This run uses the ASAP7 PDK with modified .lib files. The gates' delay, capacitance and power values were changed, so the results differ from those of the original ASAP7. The other PDK files (.lef, .gds, wire RC) are unchanged.

<file path="src/rtl/program_loader.sv">
// program_loader: boot-stage loader that receives a framed byte stream
// (LEN_HI, LEN_LO, N x {HI,LO}, CHK) and writes the words into instruction
// memory. The CPU is held in reset through cpu_hold until a good load.
//
// Ports:
//   clk, reset        clock, asynchronous active-low reset
//   in_valid/in_data  byte stream offered to the loader
//   in_ready          loader accepts a byte this cycle (state decode only)
//   start             re-arms the loader from DONE or ERR
//   im_we/im_addr/im_wdata  one-cycle instruction-memory write
//   cpu_hold          CPU reset, high while not DONE
//   done, err         load result
//   words_loaded      words written in the current load
module program_loader #(
  parameter int unsigned INSTR_W = 15,
  parameter int unsigned ADDR_W  = 8
) (
  input  logic               clk,
  input  logic               reset,
  input  logic               in_valid,
  input  logic [7:0]         in_data,
  output logic               in_ready,
  input  logic               start,
  output logic               im_we,
  output logic [ADDR_W-1:0]  im_addr,
  output logic [INSTR_W-1:0] im_wdata,
  output logic               cpu_hold,
  output logic               done,
  output logic               err,
  output logic [ADDR_W:0]    words_loaded
);

  localparam int unsigned WL_W = ADDR_W + 1;
  localparam int unsigned CAP  = 32'd1 << ADDR_W;
  // HI bits above the instruction width are ignored everywhere, including
  // the running checksum.
  localparam logic [7:0] HI_MASK = 8'((32'd1 << (INSTR_W - 8)) - 32'd1);

  typedef enum logic [2:0] {
    S_LEN_HI, S_LEN_LO, S_DATA_HI, S_DATA_LO, S_CHK, S_DONE, S_ERR
  } state_t;

  state_t              state_q, state_d;
  logic [15:0]         len_q, len_d;
  logic [7:0]          hi_q, hi_d;
  logic [7:0]          xor_q, xor_d;
  logic [WL_W-1:0]     wl_q, wl_d;
  logic                we_q, we_d;
  logic [ADDR_W-1:0]   addr_q, addr_d;
  logic [INSTR_W-1:0]  wdata_q, wdata_d;
  logic                hold_q, hold_d;
  logic                done_q, done_d;
  logic                err_q, err_d;
  logic                rdy_q, rdy_d;

  logic                accept;
  logic [15:0]         len_new;
  logic [7:0]          hi_masked;

  // Next-state and next-output decode.
  always_comb begin
    state_d   = state_q;
    len_d     = len_q;
    hi_d      = hi_q;
    xor_d     = xor_q;
    wl_d      = wl_q;
    we_d      = 1'b0;
    addr_d    = addr_q;
    wdata_d   = wdata_q;
    hold_d    = hold_q;
    done_d    = done_q;
    err_d     = err_q;
    accept    = in_valid && rdy_q;
    len_new   = {len_q[15:8], in_data};
    hi_masked = in_data & HI_MASK;

    unique case (state_q)
      S_LEN_HI: if (accept) begin
        len_d   = {in_data, len_q[7:0]};
        xor_d   = xor_q ^ in_data;
        state_d = S_LEN_LO;
      end
      S_LEN_LO: if (accept) begin
        len_d = len_new;
        xor_d = xor_q ^ in_data;
        if (len_new == 16'd0 || 32'(len_new) > CAP) begin
          state_d = S_ERR;
          err_d   = 1'b1;
        end else begin
          state_d = S_DATA_HI;
        end
      end
      S_DATA_HI: if (accept) begin
        hi_d    = hi_masked;
        xor_d   = xor_q ^ hi_masked;
        state_d = S_DATA_LO;
      end
      S_DATA_LO: if (accept) begin
        xor_d   = xor_q ^ in_data;
        we_d    = 1'b1;
        addr_d  = wl_q[ADDR_W-1:0];
        wdata_d = INSTR_W'({hi_q, in_data});
        wl_d    = wl_q + WL_W'(1);
        if (32'(wl_q) + 32'd1 == 32'(len_q)) state_d = S_CHK;
        else                                 state_d = S_DATA_HI;
      end
      S_CHK: if (accept) begin
        if (in_data == xor_q) begin
          state_d = S_DONE;
          done_d  = 1'b1;
          hold_d  = 1'b0;
        end else begin
          state_d = S_ERR;
          err_d   = 1'b1;
        end
      end
      S_DONE, S_ERR: if (start) begin
        state_d = S_LEN_HI;
        done_d  = 1'b0;
        err_d   = 1'b0;
        hold_d  = 1'b1;
        wl_d    = '0;
        xor_d   = 8'd0;
      end
      default: state_d = S_LEN_HI;
    endcase

    // Registered from next state, so it is a pure decode of the current state.
    rdy_d = (state_d != S_DONE) && (state_d != S_ERR);
  end

  // State and output registers.
  always_ff @(posedge clk or negedge reset) begin
    if (!reset) begin
      state_q <= S_LEN_HI;
      len_q   <= 16'd0;
      hi_q    <= 8'd0;
      xor_q   <= 8'd0;
      wl_q    <= '0;
      we_q    <= 1'b0;
      addr_q  <= '0;
      wdata_q <= '0;
      hold_q  <= 1'b1;
      done_q  <= 1'b0;
      err_q   <= 1'b0;
      rdy_q   <= 1'b1;
    end else begin
      state_q <= state_d;
      len_q   <= len_d;
      hi_q    <= hi_d;
      xor_q   <= xor_d;
      wl_q    <= wl_d;
      we_q    <= we_d;
      addr_q  <= addr_d;
      wdata_q <= wdata_d;
      hold_q  <= hold_d;
      done_q  <= done_d;
      err_q   <= err_d;
      rdy_q   <= rdy_d;
    end
  end

  assign in_ready     = rdy_q;
  assign im_we        = we_q;
  assign im_addr      = addr_q;
  assign im_wdata     = wdata_q;
  assign cpu_hold     = hold_q;
  assign done         = done_q;
  assign err          = err_q;
  assign words_loaded = wl_q;

endmodule
</file>
<file path="config.mk">
export PLATFORM = asap7
export DESIGN_NAME = program_loader
export DESIGN_NICKNAME = d
export VERILOG_FILES = /design/src/rtl/program_loader.sv
export SDC_FILE = /design/constraint.sdc
export NUM_CORES = 1
export LEC_CHECK = 0
export ABC_CLOCK_PERIOD_IN_PS = 280
export BC_NLDM_LIB_FILES = /design/modified/asap7sc7p5t_AO_RVT_FF_nldm_211120.lib /design/modified/asap7sc7p5t_INVBUF_RVT_FF_nldm_220122.lib /design/modified/asap7sc7p5t_OA_RVT_FF_nldm_211120.lib /design/modified/asap7sc7p5t_SIMPLE_RVT_FF_nldm_211120.lib /design/modified/asap7sc7p5t_SEQ_RVT_FF_nldm_220123.lib
export BUFFER_PORTS_ARGS = -buffer_cell BUFx3_ASAP7_75t_R
export CAP_MARGIN = 20
export CORE_MARGIN = 0.5
export CORE_UTILIZATION = 64
export CORNER = BC
export DETAILED_ROUTE_END_ITERATION = 10
export GPL_ROUTABILITY_DRIVEN = 0
export GPL_TIMING_DRIVEN = 0
export PLACE_DENSITY = 0.9
export SYNTH_ARGS = -nofsm -noshare
export SYNTH_HDL_FRONTEND = slang
export SYNTH_SLANG_ARGS = --single-unit
export TNS_END_PERCENT = 20
</file>
<file path="constraint.sdc">
# times in ps, capacitances in fF
create_clock -name clk -period 280 [get_ports clk]
set_input_delay 56 -clock clk [delete_from_list [all_inputs] [get_ports clk]]
set_output_delay 56 -clock clk [all_outputs]
set_load 1 [all_outputs]
</file>
<file path="asap7_excerpts/config.mk">
# Some lines of asap7/config.mk
# The design's config.mk overrides what is set with ?=.
export DONT_USE_CELLS          = *x1p*_ASAP7* *xp*_ASAP7*
export DONT_USE_CELLS          += SDF* ICG*
export PLACE_DENSITY ?= 0.60
export MIN_ROUTING_LAYER       ?= M2
export MIN_CLK_ROUTING_LAYER   ?= M4
export MAX_ROUTING_LAYER       ?= M7
</file>
<file path="asap7_excerpts/tech.lef">
# Some lines of asap7/lef/asap7_tech_1x_201209.lef
LAYER M1
  TYPE ROUTING ;
  DIRECTION VERTICAL ;
  PITCH 0.036 ;
  WIDTH 0.018 ;
END M1
LAYER M2
  TYPE ROUTING ;
  DIRECTION HORIZONTAL ;
  WIDTH 0.018 ;
  PITCH 0.045 0.036 ;
END M2
LAYER M3
  TYPE ROUTING ;
  DIRECTION VERTICAL ;
  PITCH 0.036 ;
  WIDTH 0.018 ;
END M3
LAYER M4
  TYPE ROUTING ;
  DIRECTION HORIZONTAL ;
  PITCH 0.048 ;
  WIDTH 0.024 ;
END M4
LAYER M5
  TYPE ROUTING ;
  DIRECTION VERTICAL ;
  PITCH 0.048 ;
  WIDTH 0.024 ;
END M5
LAYER M6
  TYPE ROUTING ;
  DIRECTION HORIZONTAL ;
  PITCH 0.064 ;
  WIDTH 0.032 ;
END M6
LAYER M7
  TYPE ROUTING ;
  DIRECTION VERTICAL ;
  PITCH 0.064 ;
  WIDTH 0.032 ;
  TYPE ROUTING ;
  DIRECTION VERTICAL ;
END M7
# Some lines of asap7/lef/asap7sc7p5t_28_R_1x_220121a.lef
SITE asap7sc7p5t
  CLASS CORE ;
  SIZE 0.054 BY 0.270 ;
END asap7sc7p5t
</file>
<file path="asap7_excerpts/setRC.tcl">
# Some lines of asap7/setRC.tcl
# kohm/um and fF/um, for estimates until the routed wires are extracted.
set_layer_rc -layer M2 -resistance 4.62311E-02 -capacitance 1.84542E-01
set_layer_rc -layer M3 -resistance 3.63251E-02 -capacitance 1.53955E-01
set_layer_rc -layer M4 -resistance 2.03083E-02 -capacitance 1.89434E-01
set_layer_rc -layer M5 -resistance 1.93005E-02 -capacitance 1.71593E-01
set_layer_rc -layer M6 -resistance 1.18619E-02 -capacitance 1.76146E-01
set_layer_rc -layer M7 -resistance 1.25311E-02 -capacitance 1.47030E-01
set_wire_rc -signal -resistance 3.23151E-02 -capacitance 1.73323E-01
set_wire_rc -clock -resistance 5.13971E-02 -capacitance 1.44549E-01
</file>
<file path="asap7_excerpts/modified/cells.lib">
/* Modified .lib (not the original ASAP7 values) */
/* An excerpt, not the whole library; the values are the modified ones that the flow read. Cells:
   for some kinds of gate, the type with the most instances after synthesis (run 1). It also covers
   part of the worst setup path after layout (run 1). Some of that path's arcs have their delay
   table, with only the index points near the path's slews and loads. Further tables are examples,
   with their first few index points only. All files have the units and conditions of the first.
   Other cells, attributes and tables are omitted. */
/* /design/modified/asap7sc7p5t_AO_RVT_FF_nldm_211120.lib (modified) */
library (asap7sc7p5t_AO_RVT_FF_nldm_211120) {
  delay_model : table_lookup;
  capacitive_load_unit (1,ff);
  leakage_power_unit : "1pW";
  time_unit : "1ps";
  voltage_unit : "1V";
  input_threshold_pct_fall : 50;
  input_threshold_pct_rise : 50;
  nom_voltage : 0.77;
  output_threshold_pct_fall : 50;
  output_threshold_pct_rise : 50;
  slew_lower_threshold_pct_fall : 10;
  slew_lower_threshold_pct_rise : 10;
  slew_upper_threshold_pct_fall : 90;
  slew_upper_threshold_pct_rise : 90;
  lu_table_template (delay_template_7x7_x1) {
    variable_1 : input_net_transition;
    variable_2 : total_output_net_capacitance;
  }
  cell (AO21x1_ASAP7_75t_R) {
    area : 0.08748;
    leakage_power () {
      value : 113.181;
    }
    pin (Y) {
      direction : output;
      function : "(A1 * A2) + (B)";
    }
    pin (A1) {
      direction : input;
      capacitance : 0.582808;
    }
    pin (A2) {
      direction : input;
      capacitance : 0.596123;
    }
    pin (B) {
      direction : input;
      capacitance : 0.596395;
    }
  }
  cell (AO21x2_ASAP7_75t_R) {
    area : 0.10206;
    pin (Y) {
      direction : output;
      function : "(A1 * A2) + (B)";
      timing () {
        related_pin : "A2";
        timing_sense : positive_unate;
        timing_type : combinational;
        cell_rise (delay_template_7x7_x1) {
          index_1 ("10, 20");
          index_2 ("1.44, 2.88");
          values ( \
            "11.4372, 13.1579", \
            "13.2328, 14.9717" \
          );
        }
      }
    }
    pin (A1) {
      direction : input;
      capacitance : 0.582457;
    }
    pin (A2) {
      direction : input;
      capacitance : 0.597425;
    }
    pin (B) {
      direction : input;
      capacitance : 0.597662;
    }
  }
}
/* /design/modified/asap7sc7p5t_INVBUF_RVT_FF_nldm_220122.lib (modified) */
library (asap7sc7p5t_INVBUF_RVT_FF_nldm_211120) {
  lu_table_template (delay_template_7x7_x1) {
    variable_1 : input_net_transition;
    variable_2 : total_output_net_capacitance;
  }
  cell (BUFx2_ASAP7_75t_R) {
    area : 0.0729;
    leakage_power () {
      value : 92.1973;
    }
    pin (Y) {
      direction : output;
      function : "A";
    }
    pin (A) {
      direction : input;
      capacitance : 0.577042;
    }
  }
  cell (BUFx3_ASAP7_75t_R) {
    area : 0.08748;
    pin (Y) {
      direction : output;
      function : "A";
      timing () {
        related_pin : "A";
        timing_sense : positive_unate;
        timing_type : combinational;
        cell_fall (delay_template_7x7_x1) {
          index_1 ("10, 20, 40");
          index_2 ("5.76, 11.52");
          values ( \
            "15.5749, 19.7026", \
            "18.2286, 22.3672", \
            "22.3846, 26.6047" \
          );
        }
      }
    }
    pin (A) {
      direction : input;
      capacitance : 0.693513;
    }
  }
  cell (INVx1_ASAP7_75t_R) {
    area : 0.04374;
    leakage_power () {
      value : 51.5336;
    }
    pin (Y) {
      direction : output;
      function : "!A";
      timing () {
        related_pin : "A";
        timing_sense : negative_unate;
        timing_type : combinational;
        cell_rise (delay_template_7x7_x1) {
          index_1 ("5, 10, 20");
          index_2 ("0.72, 1.44");
          values ( \
            "5.50842, 7.60293", \
            "7.07598, 9.38648", \
            "9.29438, 12.3634" \
          );
        }
      }
    }
    pin (A) {
      direction : input;
      capacitance : 0.629019;
    }
  }
}
/* /design/modified/asap7sc7p5t_OA_RVT_FF_nldm_211120.lib (modified) */
library (asap7sc7p5t_OA_RVT_FF_nldm_211120) {
  lu_table_template (delay_template_7x7_x1) {
    variable_1 : input_net_transition;
    variable_2 : total_output_net_capacitance;
  }
  power_lut_template (power_template_7x7_x1) {
    variable_1 : input_transition_time;
    variable_2 : total_output_net_capacitance;
  }
  cell (OA21x2_ASAP7_75t_R) {
    area : 0.10206;
    leakage_power () {
      value : 191.797;
    }
    pin (Y) {
      direction : output;
      function : "(A1 * B) + (A2 * B)";
      timing () {
        related_pin : "A1";
        timing_sense : positive_unate;
        timing_type : combinational;
        cell_rise (delay_template_7x7_x1) {
          index_1 ("5, 10, 20");
          index_2 ("1.44, 2.88");
          values ( \
            "11.5195, 13.3833", \
            "12.5959, 14.4601", \
            "14.6596, 16.5046" \
          );
        }
      }
      internal_power () {
        related_pin : "B";
        when : "(!A1 * A2)";
        rise_power (power_template_7x7_x1) {
          index_1 ("5, 10, 20");
          index_2 ("1.44, 2.88, 5.76");
          values ( \
            "0.196779, 0.205885, 0.216033", \
            "0.191432, 0.199934, 0.210621", \
            "0.187122, 0.193206, 0.196953" \
          );
        }
      }
    }
    pin (A1) {
      direction : input;
      capacitance : 0.711111;
    }
    pin (A2) {
      direction : input;
      capacitance : 0.745763;
    }
    pin (B) {
      direction : input;
      capacitance : 0.731769;
    }
  }
}
/* /design/modified/asap7sc7p5t_SIMPLE_RVT_FF_nldm_211120.lib (modified) */
library (asap7sc7p5t_SIMPLE_RVT_FF_nldm_250407) {
  lu_table_template (delay_template_7x7) {
    variable_1 : input_net_transition;
    variable_2 : total_output_net_capacitance;
  }
  power_lut_template (power_template_7x7) {
    variable_1 : input_transition_time;
    variable_2 : total_output_net_capacitance;
  }
  cell (AND2x2_ASAP7_75t_R) {
    area : 0.08748;
    cell_leakage_power : 109.667;
    leakage_power () {
      value : 109.667;
    }
    pin (Y) {
      direction : output;
      function : "(A * B)";
    }
    pin (A) {
      direction : input;
      capacitance : 0.605114;
    }
    pin (B) {
      direction : input;
      capacitance : 0.617402;
    }
  }
  cell (AND5x1_ASAP7_75t_R) {
    area : 0.11664;
    pin (Y) {
      direction : output;
      function : "(A * B * C * D * E)";
      timing () {
        related_pin : "C";
        timing_sense : positive_unate;
        timing_type : combinational;
        cell_rise (delay_template_7x7) {
          index_1 ("5, 10");
          index_2 ("5.76, 11.52, 23.04");
          values ( \
            "33.6154, 46.345, 70.7199", \
            "34.3033, 47.0398, 71.4164" \
          );
        }
      }
    }
    pin (A) {
      direction : input;
      capacitance : 0.605386;
    }
    pin (B) {
      direction : input;
      capacitance : 0.557512;
    }
    pin (C) {
      direction : input;
      capacitance : 0.556;
    }
    pin (D) {
      direction : input;
      capacitance : 0.555655;
    }
    pin (E) {
      direction : input;
      capacitance : 0.599633;
    }
  }
  cell (NAND2x1_ASAP7_75t_R) {
    area : 0.08748;
    cell_leakage_power : 159.19;
    leakage_power () {
      value : 159.19;
    }
    pin (Y) {
      direction : output;
      function : "(!A) + (!B)";
      timing () {
        related_pin : "A";
        timing_sense : negative_unate;
        timing_type : combinational;
        cell_rise (delay_template_7x7) {
          index_1 ("5, 10, 20");
          index_2 ("0.72, 1.44, 2.88");
          values ( \
            "7.83249, 9.85477, 13.7858", \
            "9.48792, 11.5223, 15.4801", \
            "12.4172, 14.8378, 18.9516" \
          );
        }
      }
      internal_power () {
        related_pin : "B";
        rise_power (power_template_7x7) {
          index_1 ("5, 10");
          index_2 ("0.72, 1.44");
          values ( \
            "0.217553, 0.237856", \
            "0.198421, 0.216036" \
          );
        }
      }
    }
    pin (A) {
      direction : input;
      capacitance : 1.1653;
    }
    pin (B) {
      direction : input;
      capacitance : 1.16699;
    }
  }
  cell (NOR2x1_ASAP7_75t_R) {
    area : 0.08748;
    cell_leakage_power : 58.2586;
    leakage_power () {
      value : 58.2586;
    }
    pin (Y) {
      direction : output;
      function : "(!A * !B)";
      timing () {
        related_pin : "A";
        timing_sense : negative_unate;
        timing_type : combinational;
        cell_rise (delay_template_7x7) {
          index_1 ("5, 10, 20");
          index_2 ("0.72, 1.44");
          values ( \
            "4.94239, 6.31843", \
            "5.83015, 7.25011", \
            "6.97387, 8.66686" \
          );
        }
      }
    }
    pin (A) {
      direction : input;
      capacitance : 0.947813;
    }
    pin (B) {
      direction : input;
      capacitance : 0.960645;
    }
  }
  cell (OR3x1_ASAP7_75t_R) {
    area : 0.08748;
    cell_leakage_power : 146.341;
    leakage_power () {
      value : 146.341;
    }
    pin (Y) {
      direction : output;
      function : "(A) + (B) + (C)";
      timing () {
        related_pin : "C";
        timing_sense : positive_unate;
        timing_type : combinational;
        cell_fall (delay_template_7x7) {
          index_1 ("10, 20");
          index_2 ("0.72, 1.44, 2.88");
          values ( \
            "21.2515, 23.8946, 28.2805", \
            "23.0053, 25.6362, 30.0242" \
          );
        }
      }
    }
    pin (A) {
      direction : input;
      capacitance : 0.529493;
    }
    pin (B) {
      direction : input;
      capacitance : 0.496681;
    }
    pin (C) {
      direction : input;
      capacitance : 0.523477;
    }
  }
  cell (TIEHIx1_ASAP7_75t_R) {
    area : 0.04374;
    cell_leakage_power : 1.44429;
    leakage_power () {
      value : 1.44429;
    }
    pin (H) {
      direction : output;
      function : "1";
    }
  }
  cell (XNOR2x1_ASAP7_75t_R) {
    area : 0.17496;
    pin (Y) {
      direction : output;
      function : "(A * B) + (!A * !B)";
      timing () {
        related_pin : "B";
        timing_sense : non_unate;
        timing_type : combinational;
        cell_rise (delay_template_7x7) {
          index_1 ("5, 10, 20");
          index_2 ("0.72, 1.44, 2.88");
          values ( \
            "4.41883, 5.56365, 7.78281", \
            "5.13152, 6.26934, 8.49181", \
            "6.18479, 7.513, 9.90138" \
          );
        }
      }
    }
    pin (A) {
      direction : input;
      capacitance : 1.74847;
    }
    pin (B) {
      direction : input;
      capacitance : 1.76721;
    }
  }
  cell (XNOR2x2_ASAP7_75t_R) {
    area : 0.16038;
    cell_leakage_power : 328.797;
    leakage_power () {
      value : 328.797;
    }
    pin (Y) {
      direction : output;
      function : "(A * B) + (!A * !B)";
    }
    pin (A) {
      direction : input;
      capacitance : 1.12553;
    }
    pin (B) {
      direction : input;
      capacitance : 1.05491;
    }
  }
}
/* /design/modified/asap7sc7p5t_SEQ_RVT_FF_nldm_220123.lib (modified) */
library (asap7sc7p5t_SEQ_RVT_FF_nldm_220123) {
  lu_table_template (delay_template_7x7) {
    variable_1 : input_net_transition;
    variable_2 : total_output_net_capacitance;
  }
  power_lut_template (passive_power_template_7x1) {
    variable_1 : input_transition_time;
  }
  cell (DFFASRHQNx1_ASAP7_75t_R) {
    area : 0.37908;
    leakage_power () {
      value : 211.645;
    }
    pin (QN) {
      direction : output;
      function : "IQN";
      timing () {
        related_pin : "CLK";
        timing_sense : non_unate;
        timing_type : rising_edge;
        cell_fall (delay_template_7x7) {
          index_1 ("20, 40, 80");
          index_2 ("0.72, 1.44, 2.88");
          values ( \
            "24.5141, 26.8643, 30.6595", \
            "27.0041, 29.3524, 33.142", \
            "30.3119, 32.6573, 36.4491" \
          );
        }
      }
    }
    pin (CLK) {
      direction : input;
      capacitance : 0.422648;
      internal_power () {
        when : "(!D * !RESETN * !SETN * !QN)";
        rise_power (passive_power_template_7x1) {
          index_1 ("5, 10");
          values ( \
            "0.31443, 0.30988" \
          );
        }
      }
    }
    pin (D) {
      direction : input;
      capacitance : 0.52368;
    }
    pin (RESETN) {
      direction : input;
      capacitance : 0.674444;
    }
    pin (SETN) {
      direction : input;
      capacitance : 0.978146;
    }
    ff (IQN,IQNN) {
      clear : "!SETN";
      clocked_on : "CLK";
      next_state : "!D";
      preset : "!RESETN";
    }
  }
}
</file>
The following results are with the modified .lib, not the original.
After elaboration in Yosys (flattened, before gate mapping)
Index checks and enable logic that the tools add are counted.
{ "word_totals": {"ff_bits": 71, "word_cells": 93} }
{ "classes": {"n_addsub": 2, "mux": 35, "reduce_logical": 19, "eq_ne": 19, "order_cmp": 1, "n_bitwise": 4} }
{ "ops": {"columns": ["cell", "n"], "rows": [
  ["two-way mux 8 bit", 4],
  ["one-hot mux 16 bit (2 select lines)", 1],
  ["two-way mux 3 bit", 8],
  ["one-hot mux 8 bit (3 select lines)", 1],
  ["two-way mux 9 bit", 2],
  ["one-hot mux 3 bit (6 select lines)", 1],
  ["one-hot mux 9 bit (2 select lines)", 1],
  ["== test 10 x 16 -> 1 bit", 1],
  ["greater-than comparator 16 x 9 -> 1 bit, second input constant", 1],
  ["zero test 16 bit", 1],
  ["two-way mux 16 bit", 1],
  ["!= test 2 bit, second input constant", 8],
  ["two-way mux 1 bit", 12],
  ["adder 9 x 1 -> 10 bit, second input constant", 1],
  ["adder 9 x 1 -> 9 bit, second input constant", 1],
  ["== test 3 bit, second input constant", 3],
  ["AND reduction 3 bit", 3],
  ["== test 8 bit", 1],
  ["AND reduction 4 bit", 2],
  ["bitwise XOR 8 x 7 -> 8 bit", 1],
  ["bitwise XOR 8 bit", 1],
  ["== test 3 x 2 -> 1 bit, second input constant", 2],
  ["!= test 3 bit, second input constant", 2],
  ["AND reduction 6 bit", 1],
  ["14 further kinds", 20]
]} }

Logic depth before layout (Yosys ltp)
Gate-level depths: netlist (run 1).
{ "logic_depth": {"ltp_word": 7, "ltp_mapped": 9} }

Worst setup path before layout (run 1)
Ideal clock, no wire load.
{ "synth_timing": {"kind": "input to register", "startpoint": "input port in_valid", "endpoint": "register wl_q[6], in the netlist words_loaded[6]", "n_path_buf": 2, "required_time_ps": 271.3, "path_stages": 8, "setup_time_ps": 8.7, "arrival_time_ps": 183.6, "path_slack_ps": 87.8, "path_cell_list": "INVx1 > OR3x1 > BUFx3 > OR3x1 > INVx2 > BUFx2 > AND2x2 > AO22x2"} }
{ "synth_via": {"elab_chain_len": 3} }
{ "synth_rtl": {"columns": ["item", "line_no", "source"], "rows": [
  ["start: declaration", "20", "input logic in_valid,"],
  ["logical AND 1 bit", "73", "accept = in_valid && rdy_q;"],
  ["!= test 2 bit (no source line)", null, null],
  ["AND reduction 3 bit (no source line)", null, null],
  ["end signal: assignment", "152", "wl_q <= wl_d;"],
  ["end: declaration", "47", "logic [WL_W-1:0] wl_q, wl_d;"]
]} }
No other way between the ends.
A chain may end at the register's enable or synchronous reset.

Final worst setup path (run 1)
{ "layout_timing": {"startpoint": "register wl_q[0], in the netlist words_loaded[0]", "endpoint": "register state_q[2]"} }
{ "layout_via": {"elab_chain_len": 5} }
{ "layout_rtl": {"columns": ["item", "line_no", "source"], "rows": [
  ["adder 9 x 1 -> 10 bit", "104", "if (32'(wl_q) + 32'd1 == 32'(len_q)) state_d = S_CHK;"],
  ["== test 10 x 16 -> 1 bit", "104", null],
  ["two-way mux 3 bit", "104", null],
  ["two-way mux 3 bit", "98", "S_DATA_LO: if (accept) begin"],
  ["one-hot mux 3 bit (6 select lines)", "77", "unique case (state_q)"],
  ["via state_d[2]", "43", "state_t state_q, state_d;"],
  ["end signal: assignment", "148", "state_q <= state_d;"],
  ["end: declaration", "43", null]
]} }
The timed path passes the listed nets, and every way through them passes these cells.

Use of the excerpt's cells after synthesis (run 1)
{ "synth_cells_by_type": {"columns": ["cell", "n", "area_um2"], "rows": [
  ["DFFASRHQNx1", 71, 26.915],
  ["INVx1", 50, 2.187],
  ["OA21x2", 38, 3.878],
  ["NAND2x1", 36, 3.149],
  ["AO21x1", 32, 2.799],
  ["AND2x2", 20, 1.750],
  ["BUFx2", 19, 1.385],
  ["NOR2x1", 18, 1.575],
  ["XNOR2x2", 11, 1.764],
  ["OR3x1", 6, 0.525],
  ["AND5x1", 4, 0.467],
  ["BUFx3", 4, 0.350],
  ["XNOR2x1", 2, 0.350],
  ["AO21x2", 1, 0.102],
  ["TIEHIx1", 1, 0.044],
  ["other types (24)", 78, 9.390],
  ["total", 391, 56.629]
]} }

Slew, load and delay along the final worst setup path (run 1)
Extracted parasitics: loads include the wires, and delays are computed at the effective capacitance, not at the whole load.
{ "layout_launch": {"kind": "register to register", "launch_clk_at_ps": 38.8} }
{ "layout_arcs": {"columns": ["cell", "arc", "edge_in_out", "input_wire_delay_ps", "in_slew_ps", "fanout", "load_fF", "cell_delay_ps", "t_out_ps"], "rows": [
  ["DFFASRHQNx1", "CLK to QN", "rise to fall", 0.0, 21.0, 1, 1.17, 26.1, 64.8],
  ["BUFx4f", "A to Y", "fall to fall", 0.1, 10.3, 8, 6.69, 14.4, 79.3],
  ["OR5x1", "E to Y", "fall to fall", 1.1, 11.4, 1, 0.76, 33.7, 114.1],
  ["BUFx3", "A to Y", "fall to fall", 0.1, 11.8, 6, 6.07, 15.8, 129.9],
  ["OR3x2", "C to Y", "fall to fall", 1.0, 12.5, 3, 2.28, 28.2, 159.1],
  ["OR3x1", "C to Y", "fall to fall", 0.1, 12.9, 1, 1.96, 25.9, 185.1],
  ["XNOR2x1", "B to Y", "fall to rise", 0.2, 15.7, 1, 0.80, 5.8, 191.2],
  ["AND5x1", "C to Y", "rise to rise", 0.1, 8.6, 2, 2.85, 27.5, 218.8],
  ["AO21x2", "A2 to Y", "rise to rise", 0.6, 19.7, 1, 0.58, 12.1, 231.5]
]} }
{ "layout_capture": {"arrival_time_ps": 231.5, "required_time_ps": 309.2, "path_slack_ps": 77.7} }

The following results are with the modified .lib, not the original.
==> results of run 1 <==
[worst max-delay path, delay by kind of cell (launching register included)]
| kind | cells | cell delay (ps) |
|---|---|---|
| AOI/OAI and AO/OA | 1 | 12 |
| xor gates and xnor gates | 1 | 6 |
| buffers and inverters | 2 | 30 |
| DFF | 1 | 26 |
| and+or+nand+nor | 4 | 115 |
[kinds of logic (layout without fill, tap and decap cells)]
kind of cell | after synthesis | in the layout | share of synthesized area (%)
AND/OR/NAND/NOR | 113 | 113 | 18.23
AO/OA/AOI/OAI | 102 | 102 | 19.05
buffers and inverters | 80 | 136 | 8.265
flip-flops | 71 | 71 | 47.53
XOR/XNOR | 24 | 24 | 6.849
other | 1 | 71 | 0.07724
[worst min-delay path by stage]
stage,end,slack [ps],cells past startpoint
global placement,im_addr[7],23,1
floorplan,im_addr[7],22,1
detailed placement,cpu_hold,23,1
finish,im_addr[0],23,1
CTS,cpu_hold,23,1
global route,cpu_hold,24,1
[routing by layer]
layer	global-route usage, %	wire (um)	vias to the layer above
M1	-	-	1438
M3	24.45	516	268
M6	0	0	0
M5	2.919	23	0
M7	0	0	-
M4	3.037	114	38
M2	28.84	351	2105
[power groups by stage]
| stage | logic, uW | registers, uW | clock network [uW] |
|---|---|---|---|
| 5_1_grt | 931 | 699 | 182 |
| 4_1_cts | 889 | 689 | 171 |
| 3_5_place_dp | 885 | 699 | 0 |
| 6_report | 891 | 690 | 170 |
| 2_1_floorplan | 712 | 685 | 0 |
| 3_3_place_gp | 871 | 695 | 0 |
[cells in the final DEF, fill, tap and decap left out, types with 2 or more instances in the layout]
cell	synthesis	routed
XOR2x2	11	11
AND3x1	15	15
DFFASRHQNx1	71	71
XNOR2x2	11	11
INVx1	50	50
AO21x1	32	32
OAI22x1	4	4
BUFx3	4	45
NAND2x1	36	36
TIEHIx1	1	71
OR5x1	2	2
BUFx4f	4	4
BUFx2	19	30
OA21x2	38	38
INVx2	2	4
OR3x1	6	6
OR4x1	2	2
AND2x2	20	20
AND5x1	4	4
OR2x2	2	2
NOR2x1	18	18
OA211x2	2	2
AOI21x1	6	6
AND4x1	3	3
OAI21x1	13	13
XNOR2x1	2	2
[cell type report]
cell class                 instances  area (um2)
sequential                        71       26.91
multi-input combinational        239       24.99
fill                             466       19.42
timing repair buffer              41       3.587
tie                               71       3.106
buffer                            28       2.377
inverter                          52       2.304
tap                               68       1.983
clock buffer                      11      0.8019
clock inverter                     4      0.2770
[through the flow]
step | instance area [um2] | total power, uW | hold slack [ps]
final | 66.34 | 1751 | 23.43
after floorplan | 59.69 | 1397 | 22.09
after global placement | 65.26 | 1565 | 22.87
after CTS | 66.34 | 1749 | 23.47
after global routing | 66.34 | 1812 | 24.49
after detailed placement | 65.26 | 1585 | 23.13
[registers in the layout, summed over array words and instances (netlist names)]
name	count
im_addr	8
im_we	1
words_loaded	9
im_wdata	15
state_q	3
hi_q	7
done	1
len_q	16
xor_q	8
cpu_hold	1
err	1
in_ready	1
==> results_dict.tcl, run 1 <==
set metrics [dict create \
    outcome "completed" \
    fp.dieH_um 10.41 \
    regToRegSetupSlack_ps 78 \
    synthToLayoutAreaGrowth_pct 17.15 \
    layout_setup_ws_ps 77.71 \
    p_sw_share_pct 38.87 \
    path_cells "BUFx4f -> OR5x1 -> BUFx3 -> OR3x2 -> OR3x1 -> XNOR2x1 -> AND5x1 -> AO21x2" \
    final_nets 525 \
    vias_per_cell 6.579 \
    peakVddDrop_mv 6.368 \
    clock_sinks 71 \
    slowest_stage "OR5x1" \
    yosys-top-cells-area "DFFASRHQNx1 (48%), OA21x2 (6.8%), NAND2x1 (5.6%)" \
    die_x_um 10.41 \
    yosysTopAreaCellShare_pct 47.53 \
    fmax_ghz 4.943 \
    dp.cells 570 \
    setup_viol 0 \
    clock_latency_ps 39 \
    cp.required_ps 309 \
    p_comb_share_pct 50.9 \
    instances_no_fill 585 \
    async_flop_share_pct 100.0 \
    wl_per_cell_um 1.720 \
    timing.rr.end "state_q[2]" \
    leakage_uw 0.04970 \
    dp_hpwl_um 743.2 \
    vias 3849 \
    start_util_pct 66.03 \
    h-tree-depth 3 \
    numPortBuffers 41 \
    powerDensity_mw_per_mm2 26400 \
    finalMaxSlewViolations 0 \
    crit_path_max_fanout 8 \
    synth_top_area_cell "DFFASRHQNx1" \
    clkTransAtPathRegs_ps 21 \
    fin_crit_ps 202.3 \
    grt_pass1_wl_um 1680 \
    critPathLaunch "words_loaded[0]" \
    ctsResizeCount 0 \
    critPathLaunchType "flop" \
    drive_gt1_share_pct 34.24 \
    clk_path_buf_depth 2 \
    grt_max_degree 72 \
    endpoint_kind "flop" \
    r2r_start "words_loaded[0]" \
    worstSetupEndpoint "state_q[2]" \
    first_global_vias 3652 \
    dp_slack_ps 65.04 \
    p_int_uw 1070 \
    io_pins 49 \
    yosysUniqueCellTypes 39 \
    critPathArrivalTime_ps 232 \
    tns_ps 0 \
    hold_viol 0 \
    ff2ff_path_depth 8 \
    yosysSeqAreaShare_pct 47.53 \
    synth_area_um2 56.63 \
    ant_nets 0 \
    cpPeakStageDelay_ps 34 \
    finalClockSkew_ps 3.688 \
    syn_inst 391 \
    syn_area_per_cell_um2 0.1448 \
    clockPowerShare_pct 9.7 \
    wl_um 1006 \
    hold_class "reg2reg" \
    min_from "im_addr[0]" \
    max_slew_margin_pct 56.11 \
    drtIter0Drc 140 \
    ys.flop_type "DFFASRHQNx1" \
    overflow 0 \
    core_um2 85.76 \
    yosysMostFrequentCell "DFFASRHQNx1" \
    min_period_over_period_pct 72.25 \
    rsz0062_at_grt "false" \
    insertedDiodeCount 0 \
    cts_buffers 9 \
    drc 0 \
    cts_hold_buf 0 \
    post-cts-setup-buffers 0 \
    die_area_um2 108.3 \
    synth_common_cells "DFFASRHQNx1 (71), INVx1 (50), OA21x2 (38)" \
    cts_root_buffer "BUFx2" \
    postLayoutCoreUtil_pct 77.35 \
    seq_power_share_pct 39.4 \
    cts_tree "built" \
    cap_violations 0 \
    grtUsageTotal_pct 12.01 \
    synth.ff_latch_count 71 \
    worst_pin_slew_ps 140.5 \
    p_sw_uw 680.8 \
    rows 34 \
    worstSetupPathType "reg2reg" \
    first_pass_iters 4 \
    yosysWarnings 1 \
]
No activity file was read; power rests on OpenSTA's default activity.
==> inputs of run 2 (changes only) <==
--- a/config.mk
+++ b/config.mk
@@ -5,17 +5,17 @@
 export SDC_FILE = /design/constraint.sdc
 export NUM_CORES = 1
 export LEC_CHECK = 0
-export ABC_CLOCK_PERIOD_IN_PS = 280
+export ABC_CLOCK_PERIOD_IN_PS = 170
 export BC_NLDM_LIB_FILES = /design/modified/asap7sc7p5t_AO_RVT_FF_nldm_211120.lib /design/modified/asap7sc7p5t_INVBUF_RVT_FF_nldm_220122.lib /design/modified/asap7sc7p5t_OA_RVT_FF_nldm_211120.lib /design/modified/asap7sc7p5t_SIMPLE_RVT_FF_nldm_211120.lib /design/modified/asap7sc7p5t_SEQ_RVT_FF_nldm_220123.lib
 export BUFFER_PORTS_ARGS = -buffer_cell BUFx3_ASAP7_75t_R
 export CAP_MARGIN = 20
 export CORE_MARGIN = 0.5
-export CORE_UTILIZATION = 64
+export CORE_UTILIZATION = 53
 export CORNER = BC
 export DETAILED_ROUTE_END_ITERATION = 10
 export GPL_ROUTABILITY_DRIVEN = 0
 export GPL_TIMING_DRIVEN = 0
-export PLACE_DENSITY = 0.9
+export PLACE_DENSITY = 0.8
 export SYNTH_ARGS = -nofsm -noshare
 export SYNTH_HDL_FRONTEND = slang
 export SYNTH_SLANG_ARGS = --single-unit
==> constraint.sdc (replaced) <==
# times in ps, capacitances in fF
create_clock -name clk -period 170 [get_ports clk]
set_input_delay 34 -clock clk [delete_from_list [all_inputs] [get_ports clk]]
set_output_delay 34 -clock clk [all_outputs]
set_load 1 [all_outputs]
The following results are with the modified .lib, not the original.
==> results_dict.tcl, run 2 (synthesized netlist as in run 1, its figures left out) <==
set metrics [dict create \
    fp.dieH_um 11.34 \
    setup_viol 1 \
    insertedDiodeCount 0 \
    drtIter0Drc 106 \
    rsz0062_at_grt "true" \
    largest_register "len_q" \
    grt_pass1_wl_um 1781 \
    use_m3_pct 23.80 \
    peakVddDrop_mv 14.28 \
    layout_setup_ws_ps -4.072 \
    violations "setup timing" \
    h-tree-depth 3 \
    regArea_um2 26.91 \
    cts_root_buffer "BUFx2" \
    cts_buffers 9 \
    largest_register_ffs 16 \
    max_slew_margin_pct 56.45 \
    crit_path_max_fanout 5 \
    finalClockSkew_ps 3.108 \
    io_pins 49 \
    finalMaxSlewViolations 0 \
    die_x_um 11.34 \
    clkTransAtPathRegs_ps 20 \
    wl_um 1109 \
    numPortBuffers 41 \
    drc 0 \
    synthToLayoutAreaGrowth_pct 21.37 \
    powerDensity_mw_per_mm2 44000 \
    clock_sinks 71 \
    dp.cells 578 \
    clk_path_buf_depth 2 \
    wl_m2_um 388 \
    final_cell_mix "DFFASRHQNx1 (71), TIEHIx1 (71), BUFx3 (62)" \
    grt_max_degree 72 \
    placed_area_um2 65.74 \
    die_area_um2 128.5 \
    instances_no_fill 608 \
    m2_usage_pct 26.06 \
    grt-busiest-layer "M2" \
    multiInputGateArea_um2 25.35 \
    grtUsageTotal_pct 11.27 \
    min_period_over_period_pct 102.4 \
    vias 3963 \
    worstSetupPathType "reg2reg" \
    wl_per_cell_um 1.824 \
    critPathLaunchType "flop" \
    fmax_ghz 5.745 \
    m3_length_um 599 \
    grt_use_m4_pct 2.541 \
    first_pass_iters 4 \
    vias_per_cell 6.518 \
    hold_class "in2reg" \
    final_nets 539 \
    first_global_vias 3669 \
    rows 38 \
    outcome "complete, but fails checks" \
    clock_latency_ps 40 \
    m4_length_um 100 \
    critPathArrivalTime_ps 205 \
    cp.required_ps 201 \
    cts_tree "built" \
    dp_slack_ps -19.64 \
    endpoint_kind "flop" \
    dp_hpwl_um 749.3 \
    start_util_pct 53.80 \
    nFillCells 554 \
    core_um2 105.3 \
    fin_crit_ps 174.1 \
    design_area_um2 68.73 \
    hold_viol 0 \
    drive_gt1_share_pct 36.84 \
    ant_nets 0 \
    tns_ps -4.072 \
    cap_violations 0 \
    worst_pin_slew_ps 139.4 \
    leakage_uw 0.05273 \
    overflow 0 \
]
run 2: worst max-delay path: stages, from the launching register on:
cell and delay [ps]:
DFFASRHQNx1 27, BUFx10 15, OR5x1 31, OR3x2 29, OR3x1 25, XNOR2x1 7, AND5x2 20, AO21x2 11
run 2: area by class of cell:
cell class,instances,area share (%)
buffer,23,3.203
clock buffer,11,1.464
clock inverter,5,0.5515
inverter,52,3.394
multi-input combinational,239,36.89
sequential,71,39.16
tap,76,3.224
tie,71,4.518
timing repair buffer,59,7.488
timing repair inverter,1,0.1061
run 2: stage by stage:
step | hold WS (ps) | power, uW | utilization, %
2_1_floorplan | 18.53 | 2311 | -
3_3_place_gp | 22.86 | 2598 | 62.45
3_5_place_dp | 23.16 | 2624 | 62.45
4_1_cts | 9.514 | 3017 | 65.21
5_1_grt | 7.414 | 3132 | 65.29
6_report | 9.901 | 3024 | 65.29
run 2: layer usage:
layer,vias to the layer above,part of all wire (%)
M2,2192,35
M6,0,0
M3,264,54
M5,0,2.0
M7,-,0
M1,1465,-
M4,42,9.0
run 2: worst paths after layout:
| path | startpoint | to | slack, ps | depth (start not counted) |
|---|---|---|---|---|
| worst max-delay path | words_loaded[2] | state_q[2] | -4 | 7 |
| worst min-delay path | in_data[7] | len_q[15] | 10 | 2 |
| worst max register to register | words_loaded[2] | state_q[2] | -4 | 7 |
| worst min register to register | im_addr[6] | im_addr[6] | 23 | 1 |
| max in group asynchronous | reset | in_ready | 102 | 1 |
| min in group asynchronous | reset | im_wdata[9] | 16 | 1 |
run 2: where the power goes:
part / internal (uW) / switching, uW / leakage [uW]
clock: 121 / 212 / 0.00115
sequential: 940 / 200 / 0.00924
combinational: 791 / 760 / 0.0423
run 2: repair_timing:
action                     CTS  global route
hold buffers                 0             0
setup endpoints to repair   41            33
cloned                       4             0
setup buffers                8             7
pin swaps                    6             5
resized for setup           20             4
==> inputs of run 3 (changes only) <==
--- a/config.mk
+++ b/config.mk
@@ -15,7 +15,7 @@
 export DETAILED_ROUTE_END_ITERATION = 10
 export GPL_ROUTABILITY_DRIVEN = 0
 export GPL_TIMING_DRIVEN = 0
-export PLACE_DENSITY = 0.8
+export PLACE_DENSITY = 0.78
 export SYNTH_ARGS = -nofsm -noshare
 export SYNTH_HDL_FRONTEND = slang
 export SYNTH_SLANG_ARGS = --single-unit
The following results are with the modified .lib, not the original.
==> results_dict.tcl, run 3 (synthesized netlist as in run 1, its figures left out) <==
set metrics [dict create \
    max_slew_margin_pct 56.28 \
    min_period_over_period_pct 106.3 \
    peakVddDrop_mv 14.58 \
    seq_power_share_pct 38.4 \
    p_sw_share_pct 38.73 \
    fmax_ghz 5.536 \
    drtIter0Drc 109 \
    p_int_uw 1816 \
    critPathLaunchType "flop" \
    p_sw_uw 1148 \
    clk_path_buf_depth 2 \
    start_util_pct 53.80 \
    leakage_uw 0.05203 \
    p_comb_share_pct 52.1 \
    hold_viol 0 \
    finalClockSkew_ps 3.114 \
    endpoint_kind "flop" \
    design_area_um2 68.19 \
    cp.required_ps 200 \
    final_nets 536 \
    grtUsageTotal_pct 10.92 \
    cap_violations 0 \
    path_cells "BUFx10 -> OR5x1 -> OR3x2 -> OR3x1 -> XNOR2x1 -> AND5x2 -> AO21x2" \
    grt_pass1_wl_um 1736 \
    dp.cells 578 \
    synthToLayoutAreaGrowth_pct 20.42 \
    rsz0062_at_grt "true" \
    regArea_um2 26.91 \
    cpPeakStageDelay_ps 38 \
    ff2ff_path_depth 7 \
    slowest_stage "OR5x1" \
    critPathArrivalTime_ps 210 \
    clock_latency_ps 38 \
    regToRegSetupSlack_ps -11 \
    finalMaxSlewViolations 0 \
    cts_root_buffer "BUFx2" \
    final_cell_mix "DFFASRHQNx1 (71), TIEHIx1 (71), BUFx3 (58)" \
    first_global_vias 3600 \
    rows 38 \
    clock_sinks 71 \
    numPortBuffers 41 \
    wl_um 1083 \
    vias 3925 \
    m4_length_um 93 \
    core_um2 105.3 \
    io_pins 49 \
    critPathLaunch "words_loaded[2]" \
    fp.dieH_um 11.34 \
    die_area_um2 128.5 \
    multiInputGateArea_um2 25.35 \
    drc 0 \
    placed_area_um2 65.74 \
    worstSetupPathType "reg2reg" \
    die_x_um 11.34 \
    ant_nets 0 \
    crit_path_max_fanout 7 \
    insertedDiodeCount 0 \
    timing.rr.end "state_q[2]" \
    largest_register_ffs 16 \
    wl_m2_um 403 \
    h-tree-depth 3 \
    wl_per_cell_um 1.793 \
    first_pass_iters 3 \
    dp_hpwl_um 750.6 \
    nFillCells 550 \
    drive_gt1_share_pct 36.36 \
    clkTransAtPathRegs_ps 20 \
    fin_crit_ps 180.6 \
    layout_setup_ws_ps -10.64 \
    outcome "complete, but fails checks" \
    overflow 0 \
    hold_class "in2reg" \
    r2r_start "words_loaded[2]" \
    instances_no_fill 604 \
    clockPowerShare_pct 9.5 \
    grt_max_degree 72 \
    cts_tree "built" \
    setup_viol 2 \
    violations "setup timing" \
    worstSetupEndpoint "state_q[2]" \
    worst_pin_slew_ps 139.9 \
    m3_length_um 562 \
    vias_per_cell 6.498 \
    largest_register "len_q" \
    powerDensity_mw_per_mm2 43470 \
    cts_buffers 9 \
]
[run 3: cell count changes in the layout (fill, tap and decap cells not counted), sizes merged]
| cell | delta |
|---|---|
| BUF | -2 |
| INV | -2 |
[run 3: how the worst min path moves through the flow]
stage                     startpoint         to  slack [ps]  cells past startpoint
final                     in_data[7]  len_q[15]          12                      2
after global routing      in_data[7]  len_q[15]          10                      2
after CTS                 in_data[7]  len_q[15]          11                      2
after detailed placement    cpu_hold   cpu_hold          23                      1
after global placement      cpu_hold   cpu_hold          23                      1
after floorplan                reset   cpu_hold          19                      0
[run 3: metrics by stage]
| step | util (%) | hold slack [ps] | power, uW | setup slack (ps) | TNS, ps |
|---|---|---|---|---|---|
| 3_3_place_gp | 62.45 | 22.87 | 2599 | -18.67 | -440.4 |
| 3_5_place_dp | 62.45 | 23.09 | 2623 | -19.13 | -467.0 |
| 6_report | 64.78 | 12.47 | 2964 | -10.64 | -13.83 |
| 4_1_cts | 64.46 | 10.76 | 2944 | -12.92 | -17.79 |
| 2_1_floorplan | - | 18.53 | 2311 | -8.977 | -13.69 |
| 5_1_grt | 64.78 | 9.728 | 3071 | -12.94 | -17.61 |
[run 3: timing repair]
action,in CTS,in global routing
setup endpoints to repair,39,32
gates resized for setup,16,2
cloned,2,0
setup buffers,5,6
pin swaps,4,7
hold buffers,0,0
[run 3: area by class of cell]
type | instances | share of cell area (%)
Sequential cell | 71 | 39.47
Multi-Input combinational cell | 239 | 37.18
Timing Repair Buffer | 54 | 6.906
Tie cell | 71 | 4.554
Buffer | 26 | 3.635
Inverter | 52 | 3.421
Tap cell | 76 | 3.250
Clock buffer | 11 | 1.176
Clock inverter | 4 | 0.4062
[run 3: critical path: cells and delay by family, from the launching register on]
family,cells,cell delay [ps]
AND/OR/NAND/NOR,4,112
AO/OA/AOI/OAI,1,10
buffers and inverters,1,15
flip-flops,1,26
XOR/XNOR,1,7
[run 3: per-layer routing]
metal	share of wire, %	vias to the layer above	global-route usage (%)
M3	52	249	22.08
M4	8.6	39	1.640
M7	0	-	0
M5	2.1	0	3.290
M2	37	2179	26.75
M1	-	1458	-
M6	0	0	0
[run 3: power by group through the flow]
stage | Sequential, uW | Combinational, uW | Clock, uW
floorplan | 1130 | 1180 | 0
global placement | 1150 | 1450 | 0
detailed placement | 1150 | 1470 | 0
CTS | 1140 | 1520 | 285
global route | 1150 | 1610 | 304
finish | 1140 | 1540 | 283
